### src/rtl/sisc_fetch_unit_if.sv
// rtl/sisc_fetch_unit_if.sv - instruction-memory read handshake between fetch unit and memory
interface sisc_fetch_unit_if #(
  parameter int ADDR_W  = 16,
  parameter int INSTR_W = 32
);
  logic               imem_req;
  logic [ADDR_W-1:0]  imem_addr;
  logic [INSTR_W-1:0] imem_rdata;
  logic               imem_ack;

  modport master (
    output imem_req,
    output imem_addr,
    input  imem_rdata,
    input  imem_ack
  );

  modport slave (
    input  imem_req,
    input  imem_addr,
    output imem_rdata,
    output imem_ack
  );
endinterface

### src/rtl/sisc_fetch_unit.sv
// rtl/sisc_fetch_unit.sv - SISC instruction fetch front end (PC, IR, imem req/ack); optional timeout via SISC_FETCH_TIMEOUT_EN
module sisc_fetch_unit #(
  parameter int ADDR_W   = 16,
  parameter int INSTR_W  = 32,
  parameter int RESET_PC = 0
) (
  input  logic               clk,
  input  logic               rst_f,
  input  logic               fetch_go,
  input  logic               br_taken,
  input  logic               br_rel,
  input  logic [ADDR_W-1:0]  br_addr,
  sisc_fetch_unit_if.master  imem,
  output logic [INSTR_W-1:0] ir,
  output logic [3:0]         opcode,
  output logic [3:0]         mm,
  output logic [ADDR_W-1:0]  pc,
  output logic               ir_valid,
  output logic               busy,
  output logic               halted,
  output logic               fetch_err
);

  localparam logic [ADDR_W-1:0] RESET_PC_C = RESET_PC[ADDR_W-1:0];
  localparam logic [3:0]        OP_HLT     = 4'hF;

  typedef enum logic {IDLE = 1'b0, WAIT = 1'b1} state_t;

  state_t             state_q, state_d;
  logic [ADDR_W-1:0]  pc_q, pc_d;
  logic [ADDR_W-1:0]  addr_q, addr_d;
  logic [INSTR_W-1:0] ir_q, ir_d;
  logic               req_q, req_d;
  logic               ir_valid_q, ir_valid_d;
  logic               busy_q, busy_d;
  logic               halted_q, halted_d;
  logic [ADDR_W-1:0]  target;
  logic [ADDR_W-1:0]  fetch_addr;
  logic               timeout;

`ifdef SISC_FETCH_TIMEOUT_EN
  logic [3:0]         wait_cnt_q, wait_cnt_d;
  logic               fetch_err_q, fetch_err_d;
`endif

  // Branch target (relative wraps modulo 2^ADDR_W) and the address a new fetch will use
  always_comb begin
    target     = br_rel ? (pc_q + br_addr) : br_addr;
    fetch_addr = br_taken ? target : pc_q;
  end

  // Timeout fires on the 15th WAIT edge without an ack; an ack on that edge wins
  always_comb begin
`ifdef SISC_FETCH_TIMEOUT_EN
    timeout = (state_q == WAIT) && !imem.imem_ack && (wait_cnt_q == 4'd14);
`else
    timeout = 1'b0;
`endif
  end

  // State register
  always_ff @(posedge clk or negedge rst_f) begin
    if (!rst_f) begin
      state_q <= IDLE;
    end else begin
      state_q <= state_d;
    end
  end

  // Next-state logic
  always_comb begin
    state_d = state_q;
    case (state_q)
      IDLE: if (!halted_q && fetch_go) state_d = WAIT;
      WAIT: if (imem.imem_ack || timeout) state_d = IDLE;
      default: state_d = IDLE;
    endcase
  end

  // Registered-output next values for each state transition
  always_comb begin
    pc_d       = pc_q;
    addr_d     = addr_q;
    ir_d       = ir_q;
    req_d      = req_q;
    ir_valid_d = ir_valid_q;
    busy_d     = busy_q;
    halted_d   = halted_q;
`ifdef SISC_FETCH_TIMEOUT_EN
    wait_cnt_d  = wait_cnt_q;
    fetch_err_d = fetch_err_q;
`endif
    case (state_q)
      IDLE: begin
        if (!halted_q) begin
          if (fetch_go) begin
            addr_d     = fetch_addr;
            pc_d       = fetch_addr;
            req_d      = 1'b1;
            busy_d     = 1'b1;
            ir_valid_d = 1'b0;
`ifdef SISC_FETCH_TIMEOUT_EN
            wait_cnt_d = 4'd0;
`endif
          end else if (br_taken) begin
            pc_d = target;
          end
        end
      end
      WAIT: begin
        if (imem.imem_ack) begin
          ir_d       = imem.imem_rdata;
          pc_d       = addr_q + 1'b1;
          req_d      = 1'b0;
          busy_d     = 1'b0;
          ir_valid_d = 1'b1;
          if (imem.imem_rdata[INSTR_W-1 -: 4] == OP_HLT) halted_d = 1'b1;
        end else if (timeout) begin
          ir_d        = '0;
          pc_d        = addr_q + 1'b1;
          req_d       = 1'b0;
          busy_d      = 1'b0;
          ir_valid_d  = 1'b1;
`ifdef SISC_FETCH_TIMEOUT_EN
          fetch_err_d = 1'b1;
`endif
        end else begin
`ifdef SISC_FETCH_TIMEOUT_EN
          wait_cnt_d = wait_cnt_q + 4'd1;
`endif
        end
      end
      default: ;
    endcase
  end

  // Datapath registers; asynchronous reset aborts any fetch in flight
  always_ff @(posedge clk or negedge rst_f) begin
    if (!rst_f) begin
      pc_q       <= RESET_PC_C;
      addr_q     <= RESET_PC_C;
      ir_q       <= '0;
      req_q      <= 1'b0;
      ir_valid_q <= 1'b0;
      busy_q     <= 1'b0;
      halted_q   <= 1'b0;
    end else begin
      pc_q       <= pc_d;
      addr_q     <= addr_d;
      ir_q       <= ir_d;
      req_q      <= req_d;
      ir_valid_q <= ir_valid_d;
      busy_q     <= busy_d;
      halted_q   <= halted_d;
    end
  end

`ifdef SISC_FETCH_TIMEOUT_EN
  // Wait counter and sticky error flag
  always_ff @(posedge clk or negedge rst_f) begin
    if (!rst_f) begin
      wait_cnt_q  <= 4'd0;
      fetch_err_q <= 1'b0;
    end else begin
      wait_cnt_q  <= wait_cnt_d;
      fetch_err_q <= fetch_err_d;
    end
  end
`endif

  // Output mapping
  always_comb begin
    imem.imem_req  = req_q;
    imem.imem_addr = addr_q;
    ir             = ir_q;
    opcode         = ir_q[INSTR_W-1 -: 4];
    mm             = ir_q[INSTR_W-5 -: 4];
    pc             = pc_q;
    ir_valid       = ir_valid_q;
    busy           = busy_q;
    halted         = halted_q;
`ifdef SISC_FETCH_TIMEOUT_EN
    fetch_err      = fetch_err_q;
`else
    fetch_err      = 1'b0;
`endif
  end

endmodule
### src/flat_wrapper.sv
// flat-port wrapper written by rule: the top's interface ports become plain ports
module sisc_fetch_unit_flat 
#(
  parameter int ADDR_W   = 16,
  parameter int INSTR_W  = 32,
  parameter int RESET_PC = 0
)
  (clk, rst_f, fetch_go, br_taken, br_rel, br_addr, ir, opcode, mm, pc, ir_valid, busy, halted, fetch_err, imem_imem_req, imem_imem_addr, imem_imem_rdata, imem_imem_ack);
  sisc_fetch_unit_if #(.ADDR_W(ADDR_W), .INSTR_W(INSTR_W)) imem_i ();
  input  logic clk;
  input  logic rst_f;
  input  logic fetch_go;
  input  logic br_taken;
  input  logic br_rel;
  input  logic [ADDR_W-1:0] br_addr;
  output logic [INSTR_W-1:0] ir;
  output logic [3:0] opcode;
  output logic [3:0] mm;
  output logic [ADDR_W-1:0] pc;
  output logic ir_valid;
  output logic busy;
  output logic halted;
  output logic fetch_err;
  output wire logic [$bits(imem_i.imem_req)-1:0] imem_imem_req;
  output wire logic [$bits(imem_i.imem_addr)-1:0] imem_imem_addr;
  input wire logic [$bits(imem_i.imem_rdata)-1:0] imem_imem_rdata;
  input wire logic [$bits(imem_i.imem_ack)-1:0] imem_imem_ack;
  assign imem_imem_req = imem_i.imem_req;
  assign imem_imem_addr = imem_i.imem_addr;
  assign imem_i.imem_rdata = imem_imem_rdata;
  assign imem_i.imem_ack = imem_imem_ack;
  sisc_fetch_unit #(.ADDR_W(ADDR_W), .INSTR_W(INSTR_W), .RESET_PC(RESET_PC)) u_core (.clk(clk), .rst_f(rst_f), .fetch_go(fetch_go), .br_taken(br_taken), .br_rel(br_rel), .br_addr(br_addr), .imem(imem_i), .ir(ir), .opcode(opcode), .mm(mm), .pc(pc), .ir_valid(ir_valid), .busy(busy), .halted(halted), .fetch_err(fetch_err));
endmodule
### config.mk
export PLATFORM = ihp-sg13g2
export DESIGN_NAME = sisc_fetch_unit_flat
export DESIGN_NICKNAME = d
export VERILOG_FILES = /design/src/rtl/sisc_fetch_unit_if.sv /design/src/rtl/sisc_fetch_unit.sv /design/src/flat_wrapper.sv
export SDC_FILE = /design/constraint.sdc
export NUM_CORES = 1
export LEC_CHECK = 0
export ABC_AREA = 1
export BUFFER_PORTS_ARGS = -buffer_cell sg13g2_buf_1
export CAP_MARGIN = 0
export CORE_MARGIN = 20
export CORE_UTILIZATION = 40
export CTS_CLUSTER_DIAMETER = 30
export DETAILED_ROUTE_END_ITERATION = 8
export GPL_TIMING_DRIVEN = 0
export PLACE_DENSITY = 0.72
export RECOVER_POWER = 50
export SETUP_SLACK_MARGIN = 0.15
export SLEW_MARGIN = 20
export SYNTH_ARGS = -nofsm -noshare
export SYNTH_HDL_FRONTEND = slang
export SYNTH_SLANG_ARGS = --single-unit
### constraint.sdc
create_clock -name clk -period 5.7 [get_ports clk]
set_input_delay 1.71 -clock clk [delete_from_list [all_inputs] [get_ports clk]]
set_output_delay 1.71 -clock clk [all_outputs]
set_load 0.1 [all_outputs]
==> reports/summary.log, run 1 <==
qor: layout.fillerInstances 1,017
qor: die.die_area 0.0298 mm²
qor: setup_path.reg2reg_to u_core.pc[15]
qor: layout.nets 699
qor: layout.drive_above_1_share 9.47%
qor: worst_hold_path.min-delay-path-class flip-flop to flip-flop
qor: routing.drtIter0Drc 182
qor: global_route.gr-usage-metal2 18.6%
qor: timing.slew_headroom 82.1%
qor: timing.worst_clock_skew 0.0105 ns
qor: synth.synthesis.area 0.00703 mm²
qor: synth.synth_area_leaders sg13g2_dfrbpq_1 (47%), sg13g2_mux2_1 (8.5%), sg13g2_nand2_1 (7.7%)
qor: setup_path.critPathTopFamily simple AND/OR/NAND/NOR gates
qor: synth.yosys_most_used_dff sg13g2_dfrbpq_1
qor: routing.drcViolationCount 0
qor: global_route.grt_first_pass_wirelength 25,800 µm
qor: synth.yosys-top-cells-count sg13g2_nand2_1 (75), sg13g2_dfrbpq_1 (68), sg13g2_inv_1 (52), sg13g2_nor2_1 (39), sg13g2_o21ai_1 (37)
qor: clock_tree.tritoncts built
qor: setup_path.crit_path_max_incr_delay 0.15 ns
qor: setup_path.timing.critical_path.to_type flip-flop
qor: die.initial_utilization 41.4%
qor: global_route.globalRoutemetal4Util 0%
qor: setup_path.cp-startpoint br_addr[0]
qor: die.core 0.0170 mm²
qor: clock_tree.clock_insertion_delay_at_the_later_pin_of_the_skew_report 0.33 ns
qor: routing.drt_pre_antenna_iters 4
qor: timing.fmaxAchievable 305 MHz
qor: routing.metal3_layer_wire_length_in_the_routed_design 8640 µm
qor: setup_path.cp_class input port to flip-flop
qor: clock_tree.cts.repair_timing.setup_buffer_count 0
qor: run_status.outcome finished with violations
qor: layout.finished_cell_area 0.00860 mm²
qor: setup_path.cp_num_cells 25
qor: clock_tree.postCtsHoldBufs 0
qor: synth.yosys.cell_types.count 27
qor: timing.timing.final.crit_period 3.28 ns
qor: clock_tree.cts-buffers-inserted 17
qor: die.die_h 173 µm
qor: routing.detail-route-antenna-nets 0
qor: power.max-vdd-ir-drop 0.00374 V
qor: global_route.first_global_vias 3,713
qor: global_route.grt.metal3_usage 13.6%
qor: timing.portion_of_the_clock_cycle_consumed_by_the_worst_path_in_the_final_layout 57.6%
qor: setup_path.critical_path.n_buffers_inverters 1
qor: clock_tree.cts-root-buf sg13g2_buf_4
qor: layout.area.growth.synth_to_final 22.3%
qor: synth.synth_largest_area_cell sg13g2_dfrbpq_1
qor: clock_tree.worst_setup_hold_path_clk_slew 0.03 ns
qor: setup_path.crit_required 5.92 ns
qor: global_route.grt_most_used_layer Metal2
qor: synth.post_synth_inst_count 473
qor: placed_design.gp_congestion 0.507
qor: global_route.overflow 0
qor: routing.metal2Wirelength 8040 µm
qor: setup_path.endpoint u_core.pc[15]
qor: setup_path.crit_slowest_cell sg13g2_o21ai_1
qor: timing.worst_pin_slew 0.448 ns
qor: clock_tree.cts_resized 0
qor: power.power.density_cell_area 354 mW/mm²
qor: routing.dr_total_vias 3,740
qor: setup_path.critical_path_launch_point_type input port
qor: setup_path.setup.reg_to_reg.worst_slack 3.64 ns
qor: job.cap_violations 0
qor: synth.synth.ff_latch_count 68
qor: timing.final-setup-viol-count 0
qor: power.leakage 563 nW
qor: die.placementRows 34
qor: synth.synth.net_count 527
qor: timing.max_fanout_violation_count 1
qor: placed_design.placement.cell_area 0.00814 mm²
qor: clock_tree.clock_path_buffers 2
qor: global_route.grt.total_usage 7.93%
qor: setup_path.critPathMaxFanout 3
qor: setup_path.worst_r2r_startpoint u_core.imem.imem_addr[0]
qor: timing.fin_setup_tns 0 ns
qor: die.pin_count 131
qor: die.fp.dieW 173 µm
qor: run_status.violations max-fanout violations
qor: placed_design.detailedPlacementHpwl 14,200 µm
qor: timing.finalMaxSlewViolations 0
qor: layout.multi_input_comb_area 0.00313 mm²
qor: clock_tree.clkSinkCount 68
qor: synth.synth.most_common_cell sg13g2_nand2_1
qor: die.floorplan.tapcells 0
qor: layout.diode_count 0
qor: setup_path.critical-path-top-cell-by-count sg13g2_nand2_1
qor: synth.syn-mean-instance-area 14.9 µm²
qor: placed_design.port-buffer-count 127
qor: timing.grt_setup_unrepaired false
qor: routing.wl 17,600 µm
qor: global_route.antenna_violations_before_repair 0
qor: layout.register_area 0.00333 mm²
qor: routing.post_drt_wl_per_cell 26.8 µm
qor: clock_tree.cts_max_level 4
qor: setup_path.cp.arrival 3.50 ns
qor: setup_path.worst_r2r_path_depth 30
qor: routing.wl_metal4 867 µm
qor: timing.hold_viol 0
qor: synth.synthDominantCellAreaShare 47.4%
qor: global_route.largest_net_degree_at_the_start_of_global_routing 17
qor: synth.ys.warnings.count 1
qor: routing.mean_number_of_vias_per_cell 5.71
qor: synth.synth_sequential_area_ratio 47.4%
registers in the layout, summed over array words and instances, names as in the netlist:
signal / cells
u_core.halted: 1
u_core.pc: 16
u_core.state_q: 1
u_core.ir_valid: 1
u_core.ir: 32
u_core.busy: 1
u_core.imem.imem_addr: 16
report_power, final:
group          internal, W  switching, W
Clock             0.000218      0.000142
Combinational     0.000326       0.00129
Sequential        0.000962      0.000107
Total              0.00151       0.00154
through the flow:
step           worst slack, ns  hold slack [ns]  instances  utilization, %  total power, W
2_1_floorplan             2.43            0.431        473               -         0.00239
3_3_place_gp              2.09            0.292        600            46.9         0.00266
3_5_place_dp              2.09            0.308        626            48.0         0.00270
4_1_cts                   2.43            0.320        655            50.7         0.00307
5_1_grt                   2.20            0.323        655            50.7         0.00318
6_report                  2.42            0.317        655            50.7         0.00305
cells by family (layout without fill, tap and decap cells):
group	count (synthesis)	count (layout)	share of synthesized area [%]
buffers and inverters	89	271	7.98
other	1	1	0.103
multiplexers	33	33	8.52
AO/OA/AOI/OAI	86	86	11.7
flip-flops	68	68	47.4
AND/OR/NAND/NOR	185	185	22.0
XOR/XNOR	11	11	2.27
layout by cell type, fill, tap and decap left out, types with 3 or more instances in the layout:
master	instances
sg13g2_buf_1	177
sg13g2_nand2_1	75
sg13g2_dfrbpq_1	68
sg13g2_inv_1	64
sg13g2_nor2_1	39
sg13g2_o21ai_1	37
sg13g2_mux2_1	33
sg13g2_a21oi_1	28
sg13g2_a22oi_1	18
sg13g2_nand3_1	17
sg13g2_nand2_2	16
sg13g2_buf_8	16
sg13g2_nor2_2	13
sg13g2_inv_2	11
sg13g2_nand2b_1	6
sg13g2_xnor2_1	6
sg13g2_xor2_1	5
sg13g2_nor3_1	5
sg13g2_nor2b_1	4
sg13g2_nand4_1	3
sg13g2_or2_1	3
sg13g2_a21o_1	3
worst reg2reg max path: cells and delay by family (launching register included):
family / cells / stage delay, ns
and+or+nand+nor: 19 / 1.23
DFF: 1 / 0.23
buffers and inverters: 11 / 0.44
worst min path at each step:
stage | start | end | slack, ns | depth (start not counted)
finish | u_core.ir[19] | u_core.ir[19] | 0.32 | 1
global route | u_core.ir[4] | u_core.ir[4] | 0.32 | 1
CTS | u_core.ir[4] | u_core.ir[4] | 0.32 | 1
detailed placement | u_core.ir[4] | u_core.ir[4] | 0.31 | 1
global placement | u_core.halted | u_core.halted | 0.29 | 1
floorplan | u_core.state_q | u_core.pc[9] | 0.43 | 3
metal layers:
metal / vias up / share of wire, %
Metal1: 1934 / -
Metal2: 1685 / 46
Metal3: 119 / 49
Metal4: 2 / 4.9
Metal5: - / 0.051
final cells by class:
type                    instances  share of cell area (%)
clock inverters                12                   0.760
multi-input cells             315                    36.4
plain buffers                  26                    2.30
clock buffers                  17                    4.56
inverters                      63                    4.22
tie cells                       1                  0.0844
repair buffers                153                    12.9
flip-flops and latches         68                    38.8
Note: power is estimated with default switching activity, not from simulation.
==> inputs of run 2 (changes only) <==
- clock period: 5.7 -> 3.2 ns (I/O delays scaled with it)
==> run 2 against run 1 <==
Against the previous run:
- the flow still finishes with violations (max-fanout violations)
- combinational power is 78% higher
- register-to-register slack worse by 2.5 ns
- clock power is 78% higher
- core utilization hardly changed
- die area stayed put
- first-iteration DRC count is 1.1% lower
- wire length hardly changed
- sequential share of layout area hardly changed
- worst hold slack hardly changed
- count of clock-buffer cells in the layout stayed put
- critical endpoint unchanged
- largest power group unchanged
- highest routed layer is now Metal4
==> reports/summary.log, run 2 (same netlist as run 1, synthesis figures left out) <==
qor: clock_tree.clock_path_buffers 2
qor: setup_path.crit_required 3.42 ns
qor: clock_tree.clkSinkCount 68
qor: layout.register_area 0.00333 mm²
qor: global_route.largest_net_degree_at_the_start_of_global_routing 17
qor: clock_tree.cts_resized 0
qor: global_route.antenna_violations_before_repair 0
qor: timing.worst_clock_skew 0.00996 ns
qor: routing.drt_pre_antenna_iters 4
qor: placed_design.port-buffer-count 127
qor: layout.diode_count 0
qor: die.fp.dieW 173 µm
qor: layout.leading_cell_type_in_the_layout_fill_and_taps_excluded sg13g2_buf_1
qor: clock_tree.cts_max_level 4
qor: timing.hold_viol 0
qor: routing.drcViolationCount 0
qor: setup_path.timing.critical_path.to_type flip-flop
qor: setup_path.cp_class input port to flip-flop
qor: die.core 0.0170 mm²
qor: clock_tree.worst_setup_hold_path_clk_slew 0.03 ns
qor: setup_path.cp-startpoint br_addr[0]
qor: power.leakage 563 nW
qor: clock_tree.cts-buffers-inserted 17
qor: timing.timing.final.crit_period 2.53 ns
qor: layout.leading_cell_types_in_the_layout_fill_and_taps_excluded sg13g2_buf_1 (178), sg13g2_nand2_1 (75), sg13g2_dfrbpq_1 (68), sg13g2_inv_1 (64), sg13g2_nor2_1 (39)
qor: power.power.density_cell_area 632 mW/mm²
qor: routing.wl_metal4 814 µm
qor: setup_path.critical_path_launch_point_type input port
qor: timing.grt_setup_unrepaired false
qor: layout.fin_cells 655
qor: clock_tree.tritoncts built
qor: placed_design.numPlacedInstances 626
qor: timing.fin_setup_tns 0 ns
qor: timing.worst_pin_slew 0.450 ns
qor: timing.fmaxAchievable 395 MHz
qor: routing.drtIter0Drc 180
qor: die.die_area 0.0298 mm²
qor: routing.wl 17,600 µm
qor: timing.portion_of_the_clock_cycle_consumed_by_the_worst_path_in_the_final_layout 79.1%
qor: routing.dr_total_vias 3,725
qor: layout.drive_above_1_share 9.31%
qor: clock_tree.clock_insertion_delay_at_the_later_pin_of_the_skew_report 0.33 ns
qor: die.pin_count 131
qor: run_status.outcome finished with violations
qor: routing.mean_number_of_vias_per_cell 5.69
qor: timing.max_fanout_violation_count 1
qor: clock_tree.cts-root-buf sg13g2_buf_4
qor: placed_design.detailedPlacementHpwl 14,200 µm
qor: global_route.grt_first_pass_wirelength 25,800 µm
qor: layout.area.growth.synth_to_final 22.2%
qor: timing.final-setup-viol-count 0
qor: layout.fillerInstances 1,018
qor: clock_tree.postCtsHoldBufs 0
qor: routing.metal2Wirelength 8090 µm
qor: run_status.violations max-fanout violations
qor: clock_tree.cts.repair_timing.setup_buffer_count 0
qor: global_route.overflow 0
qor: timing.slew_headroom 82.1%
qor: setup_path.cp.arrival 2.75 ns
qor: layout.nets 699
qor: job.cap_violations 0
qor: die.placementRows 34
qor: setup_path.critPathMaxFanout 3
qor: timing.finalMaxSlewViolations 0
qor: routing.metal3_layer_wire_length_in_the_routed_design 8660 µm
qor: die.floorplan.tapcells 0
qor: global_route.first_global_vias 3,713
qor: layout.largest_register_ff_count 32
qor: routing.detail-route-antenna-nets 0
qor: die.initial_utilization 41.4%
qor: setup_path.worst_r2r_startpoint u_core.imem.imem_addr[0]
qor: power.max-vdd-ir-drop 0.00665 V
qor: worst_hold_path.min_from u_core.ir[19]
qor: global_route.grt.total_usage 7.93%
qor: worst_hold_path.min-delay-path-class flip-flop to flip-flop
qor: routing.post_drt_wl_per_cell 26.8 µm
qor: die.die_h 173 µm
qor: layout.multi_input_comb_area 0.00313 mm²
qor: placed_design.gp_congestion 0.507
[run 2: per-layer routing]
layer / global-route usage (%) / vias to the layer above / share of wire [%]
Metal3: 13.6 / 113 / 49
Metal5: 0 / - / 0
Metal2: 18.6 / 1677 / 46
Metal1: - / 1935 / -
Metal4: 0 / 0 / 4.6
[run 2: area by class of cell]
type,instances,share of cell area (%)
repair buffers,153,12.9
clock inverters,12,0.760
flip-flops and latches,68,38.8
plain buffers,26,2.22
multi-input cells,315,36.4
tie cells,1,0.0845
inverters,63,4.22
clock buffers,17,4.56
[run 2: report_power, final]
group | total, W | switching [W] | internal (W)
logic | 0.00288 | 0.00230 | 0.000579
clock network | 0.000640 | 0.000252 | 0.000388
registers | 0.00190 | 0.000190 | 0.00171
total | 0.00542 | 0.00275 | 0.00268
[run 2: path summary, 6_finish.rpt]
| path | end | slack (ns) | cells past startpoint |
|---|---|---|---|
| max | u_core.pc[15] | 0.67 | 25 |
| min | u_core.ir[19] | 0.32 | 1 |
| max reg2reg | u_core.pc[15] | 1.14 | 30 |
| min reg2reg | u_core.ir[19] | 0.32 | 1 |
| max in group asynchronous | u_core.ir[9] | 1.54 | 4 |
| min in group asynchronous | u_core.pc[9] | 1.02 | 2 |
[run 2: per-stage QoR]
step	power (W)	setup slack, ns	util, %	hold slack [ns]	area (µm²)
after floorplan	0.00426	0.680	-	0.431	7030
after global placement	0.00474	0.335	46.9	0.292	7950
after detailed placement	0.00481	0.339	48.0	0.308	8140
after CTS	0.00546	0.683	50.7	0.320	8600
after global routing	0.00567	0.447	50.6	0.323	8590
final	0.00542	0.667	50.6	0.317	8590
[run 2: critical path: stages]
cell and delay (ns):
sg13g2_buf_1 0.07, sg13g2_nand2_2 0.06, sg13g2_o21ai_1 0.15, sg13g2_nand2_1 0.10, sg13g2_nand2_2 0.06, sg13g2_nand2_2 0.07
sg13g2_nand3_1 0.06, sg13g2_nand3_1 0.11, sg13g2_nand2_1 0.07, sg13g2_nand3_1 0.10, sg13g2_nand2_1 0.08, sg13g2_nand3_1 0.09
sg13g2_nand2_1 0.07, sg13g2_nand2_1 0.07, sg13g2_nand2_2 0.05, sg13g2_nand2_1 0.05, sg13g2_nand2_1 0.05, sg13g2_nand2_1 0.05
sg13g2_nand2_1 0.05, sg13g2_nand3_1 0.11, sg13g2_nand2_1 0.06, sg13g2_nand3_1 0.08, sg13g2_nand3_1 0.06, sg13g2_nand2_2 0.05
sg13g2_nand2_2 0.03
==> inputs of run 3 (changes only) <==
- PLACE_DENSITY: 0.72 -> 0.74
- clock period: 3.2 -> 2.18 ns (I/O delays scaled with it)
==> run 3 against run 2 <==
Against the previous run:
- the run ends with max-fanout violations, negative setup slack unresolved
- via count is 11% higher
- clock power is 48% higher
- sequential share of layout area is 2.9 points lower
==> reports/summary.log, run 3 (same netlist as run 1, synthesis figures left out) <==
qor: run_status.outcome finished with violations
qor: run_status.violations max-fanout violations, negative setup slack
qor: timing.fin_setup_tns -1.67 ns
qor: power.leakage 536 nW
qor: die.pin_count 131
qor: routing.drt_pre_antenna_iters 4
qor: routing.dr_total_vias 4,144
qor: timing.postLayoutSetupSlackWorst -0.206 ns
qor: clock_tree.clock_insertion_delay_at_the_later_pin_of_the_skew_report 0.33 ns
qor: placed_design.port-buffer-count 127
qor: layout.drive_above_1_share 14.8%
qor: timing.worst_pin_slew 0.445 ns
qor: layout.diode_count 0
qor: timing.worst_clock_skew 0.00437 ns
qor: clock_tree.cts-buffers-inserted 17
qor: die.core 0.0170 mm²
qor: global_route.antenna_violations_before_repair 0
qor: placed_design.numPlacedInstances 625
qor: layout.area.growth.synth_to_final 32.3%
qor: worst_hold_path.min-delay-path-class flip-flop to flip-flop
qor: layout.fillerInstances 932
qor: placed_design.gp_congestion 0.508
qor: routing.wl 19,200 µm
qor: timing.grt_setup_unrepaired true
qor: layout.register_area 0.00333 mm²
qor: clock_tree.tritoncts built
qor: timing.fmaxAchievable 419 MHz
qor: clock_tree.clkSinkCount 68
qor: die.floorplan.tapcells 0
qor: setup_path.critical_path_launch_point_type input port
qor: die.placementRows 34
qor: timing.max_fanout_violation_count 1
qor: routing.post_drt_wl_per_cell 26.5 µm
qor: clock_tree.postCtsHoldBufs 0
qor: die.die_area 0.0298 mm²
qor: power.power.density_cell_area 903 mW/mm²
qor: layout.leading_cell_types_in_the_layout_fill_and_taps_excluded sg13g2_buf_1 (225), sg13g2_dfrbpq_1 (66), sg13g2_inv_1 (64), sg13g2_nand2_1 (62), sg13g2_nor2_1 (38)
qor: global_route.overflow 0
qor: job.cap_violations 0
qor: routing.mean_number_of_vias_per_cell 5.72
qor: clock_tree.cts-root-buf sg13g2_buf_4
qor: routing.drtIter0Drc 170
qor: timing.portion_of_the_clock_cycle_consumed_by_the_worst_path_in_the_final_layout 109%
qor: layout.fin_cells 724
qor: power.max-vdd-ir-drop 0.0142 V
qor: routing.detail-route-antenna-nets 0
qor: global_route.grt_first_pass_wirelength 27,400 µm
qor: die.initial_utilization 41.4%
qor: setup_path.critPathMaxFanout 2
qor: timing.hold_viol 0
qor: layout.nets 768
qor: setup_path.cp_class input port to flip-flop
qor: clock_tree.cts_max_level 4
qor: clock_tree.worst_setup_hold_path_clk_slew 0.03 ns
qor: setup_path.crit_required 2.38 ns
qor: timing.slew_headroom 82.3%
qor: die.die_h 173 µm
qor: die.fp.dieW 173 µm
qor: placed_design.detailedPlacementHpwl 13,800 µm
qor: setup_path.cp.arrival 2.58 ns
qor: global_route.grt.total_usage 8.32%
qor: layout.largest_register_ff_count 32
qor: timing.finalMaxSlewViolations 0
qor: setup_path.timing.critical_path.to_type flip-flop
qor: global_route.largest_net_degree_at_the_start_of_global_routing 17
qor: clock_tree.clock_path_buffers 2
qor: layout.multi_input_comb_area 0.00322 mm²
qor: timing.final-setup-viol-count 14
qor: global_route.first_global_vias 3,995
qor: placed_design.placement.setup.worst_slack -0.339 ns
qor: routing.drcViolationCount 0
qor: layout.leading_cell_type_in_the_layout_fill_and_taps_excluded sg13g2_buf_1
qor: timing.timing.final.crit_period 2.39 ns
run 3: per-stage QoR:
stage,hold slack [ns],power (W),instance area [µm²],util [%]
finish,0.297,0.00840,9300,54.8
global route,0.314,0.00874,9300,54.8
CTS,0.307,0.00823,9110,53.7
detailed placement,0.297,0.00705,8130,47.9
global placement,0.292,0.00696,7950,46.9
floorplan,0.431,0.00626,7030,-
run 3: final cells by class:
type	count	share of cell area [%]
sequential	68	35.9
multi-input combinational	315	34.7
timing repair buffer	222	18.5
clock buffer	17	4.21
inverter	63	3.90
buffer	26	2.05
clock inverter	12	0.702
tie	1	0.0780
run 3: power breakdown:
| group | total (W) | switching [W] | internal, W |
|---|---|---|---|
| Sequential | 0.00280 | 0.000286 | 0.00252 |
| Combinational | 0.00465 | 0.00357 | 0.00107 |
| Clock | 0.000950 | 0.000380 | 0.000569 |
| Total | 0.00840 | 0.00424 | 0.00416 |
run 3: what timing repair did:
action	4_1_cts	5_1_grt
pin swaps	11	18
setup buffers	58	12
endpoints found under the setup margin	5	19
resized for setup	18	32
run 3: layer usage:
layer	global-route usage, %	routed length [µm]	vias to the layer above
Metal1	-	-	2070
Metal2	19.2	8820	1866
Metal3	13.8	8870	205
Metal4	0.945	1470	3
Metal5	0	13	-
run 3: critical path, stage by stage:
cell and delay, ns:
sg13g2_buf_16 0.05, sg13g2_nand2_2 0.04, sg13g2_buf_1 0.07, sg13g2_buf_1 0.06, sg13g2_buf_1 0.06, sg13g2_buf_1 0.07
sg13g2_buf_1 0.06, sg13g2_buf_1 0.07, sg13g2_buf_1 0.06, sg13g2_buf_1 0.06, sg13g2_buf_1 0.07, sg13g2_buf_2 0.08
sg13g2_buf_2 0.08, sg13g2_buf_1 0.07, sg13g2_buf_2 0.07, sg13g2_buf_1 0.07, sg13g2_buf_1 0.07, sg13g2_buf_1 0.06
sg13g2_buf_1 0.07, sg13g2_buf_2 0.08, sg13g2_buf_2 0.07, sg13g2_buf_2 0.07, sg13g2_xnor2_1 0.09, sg13g2_a22oi_1 0.10
sg13g2_o21ai_1 0.09, sg13g2_nand2_1 0.06, sg13g2_nand2_1 0.06, sg13g2_o21ai_1 0.05
run 3: path summary, 6_finish.rpt:
kind / endpoint / slack [ns] / cells after the start / startpoint
worst max register to register: u_core.pc[1] / -0.06 / 27 / u_core.pc[0]
min in group asynchronous: u_core.pc[8] / 0.72 / 2 / rst_f
max in group asynchronous: u_core.ir[7] / 0.84 / 4 / rst_f
worst min register to register: u_core.halted / 0.30 / 1 / u_core.halted
worst max-delay path: u_core.pc[1] / -0.21 / 28 / br_addr[0]
worst min-delay path: u_core.halted / 0.30 / 1 / u_core.halted
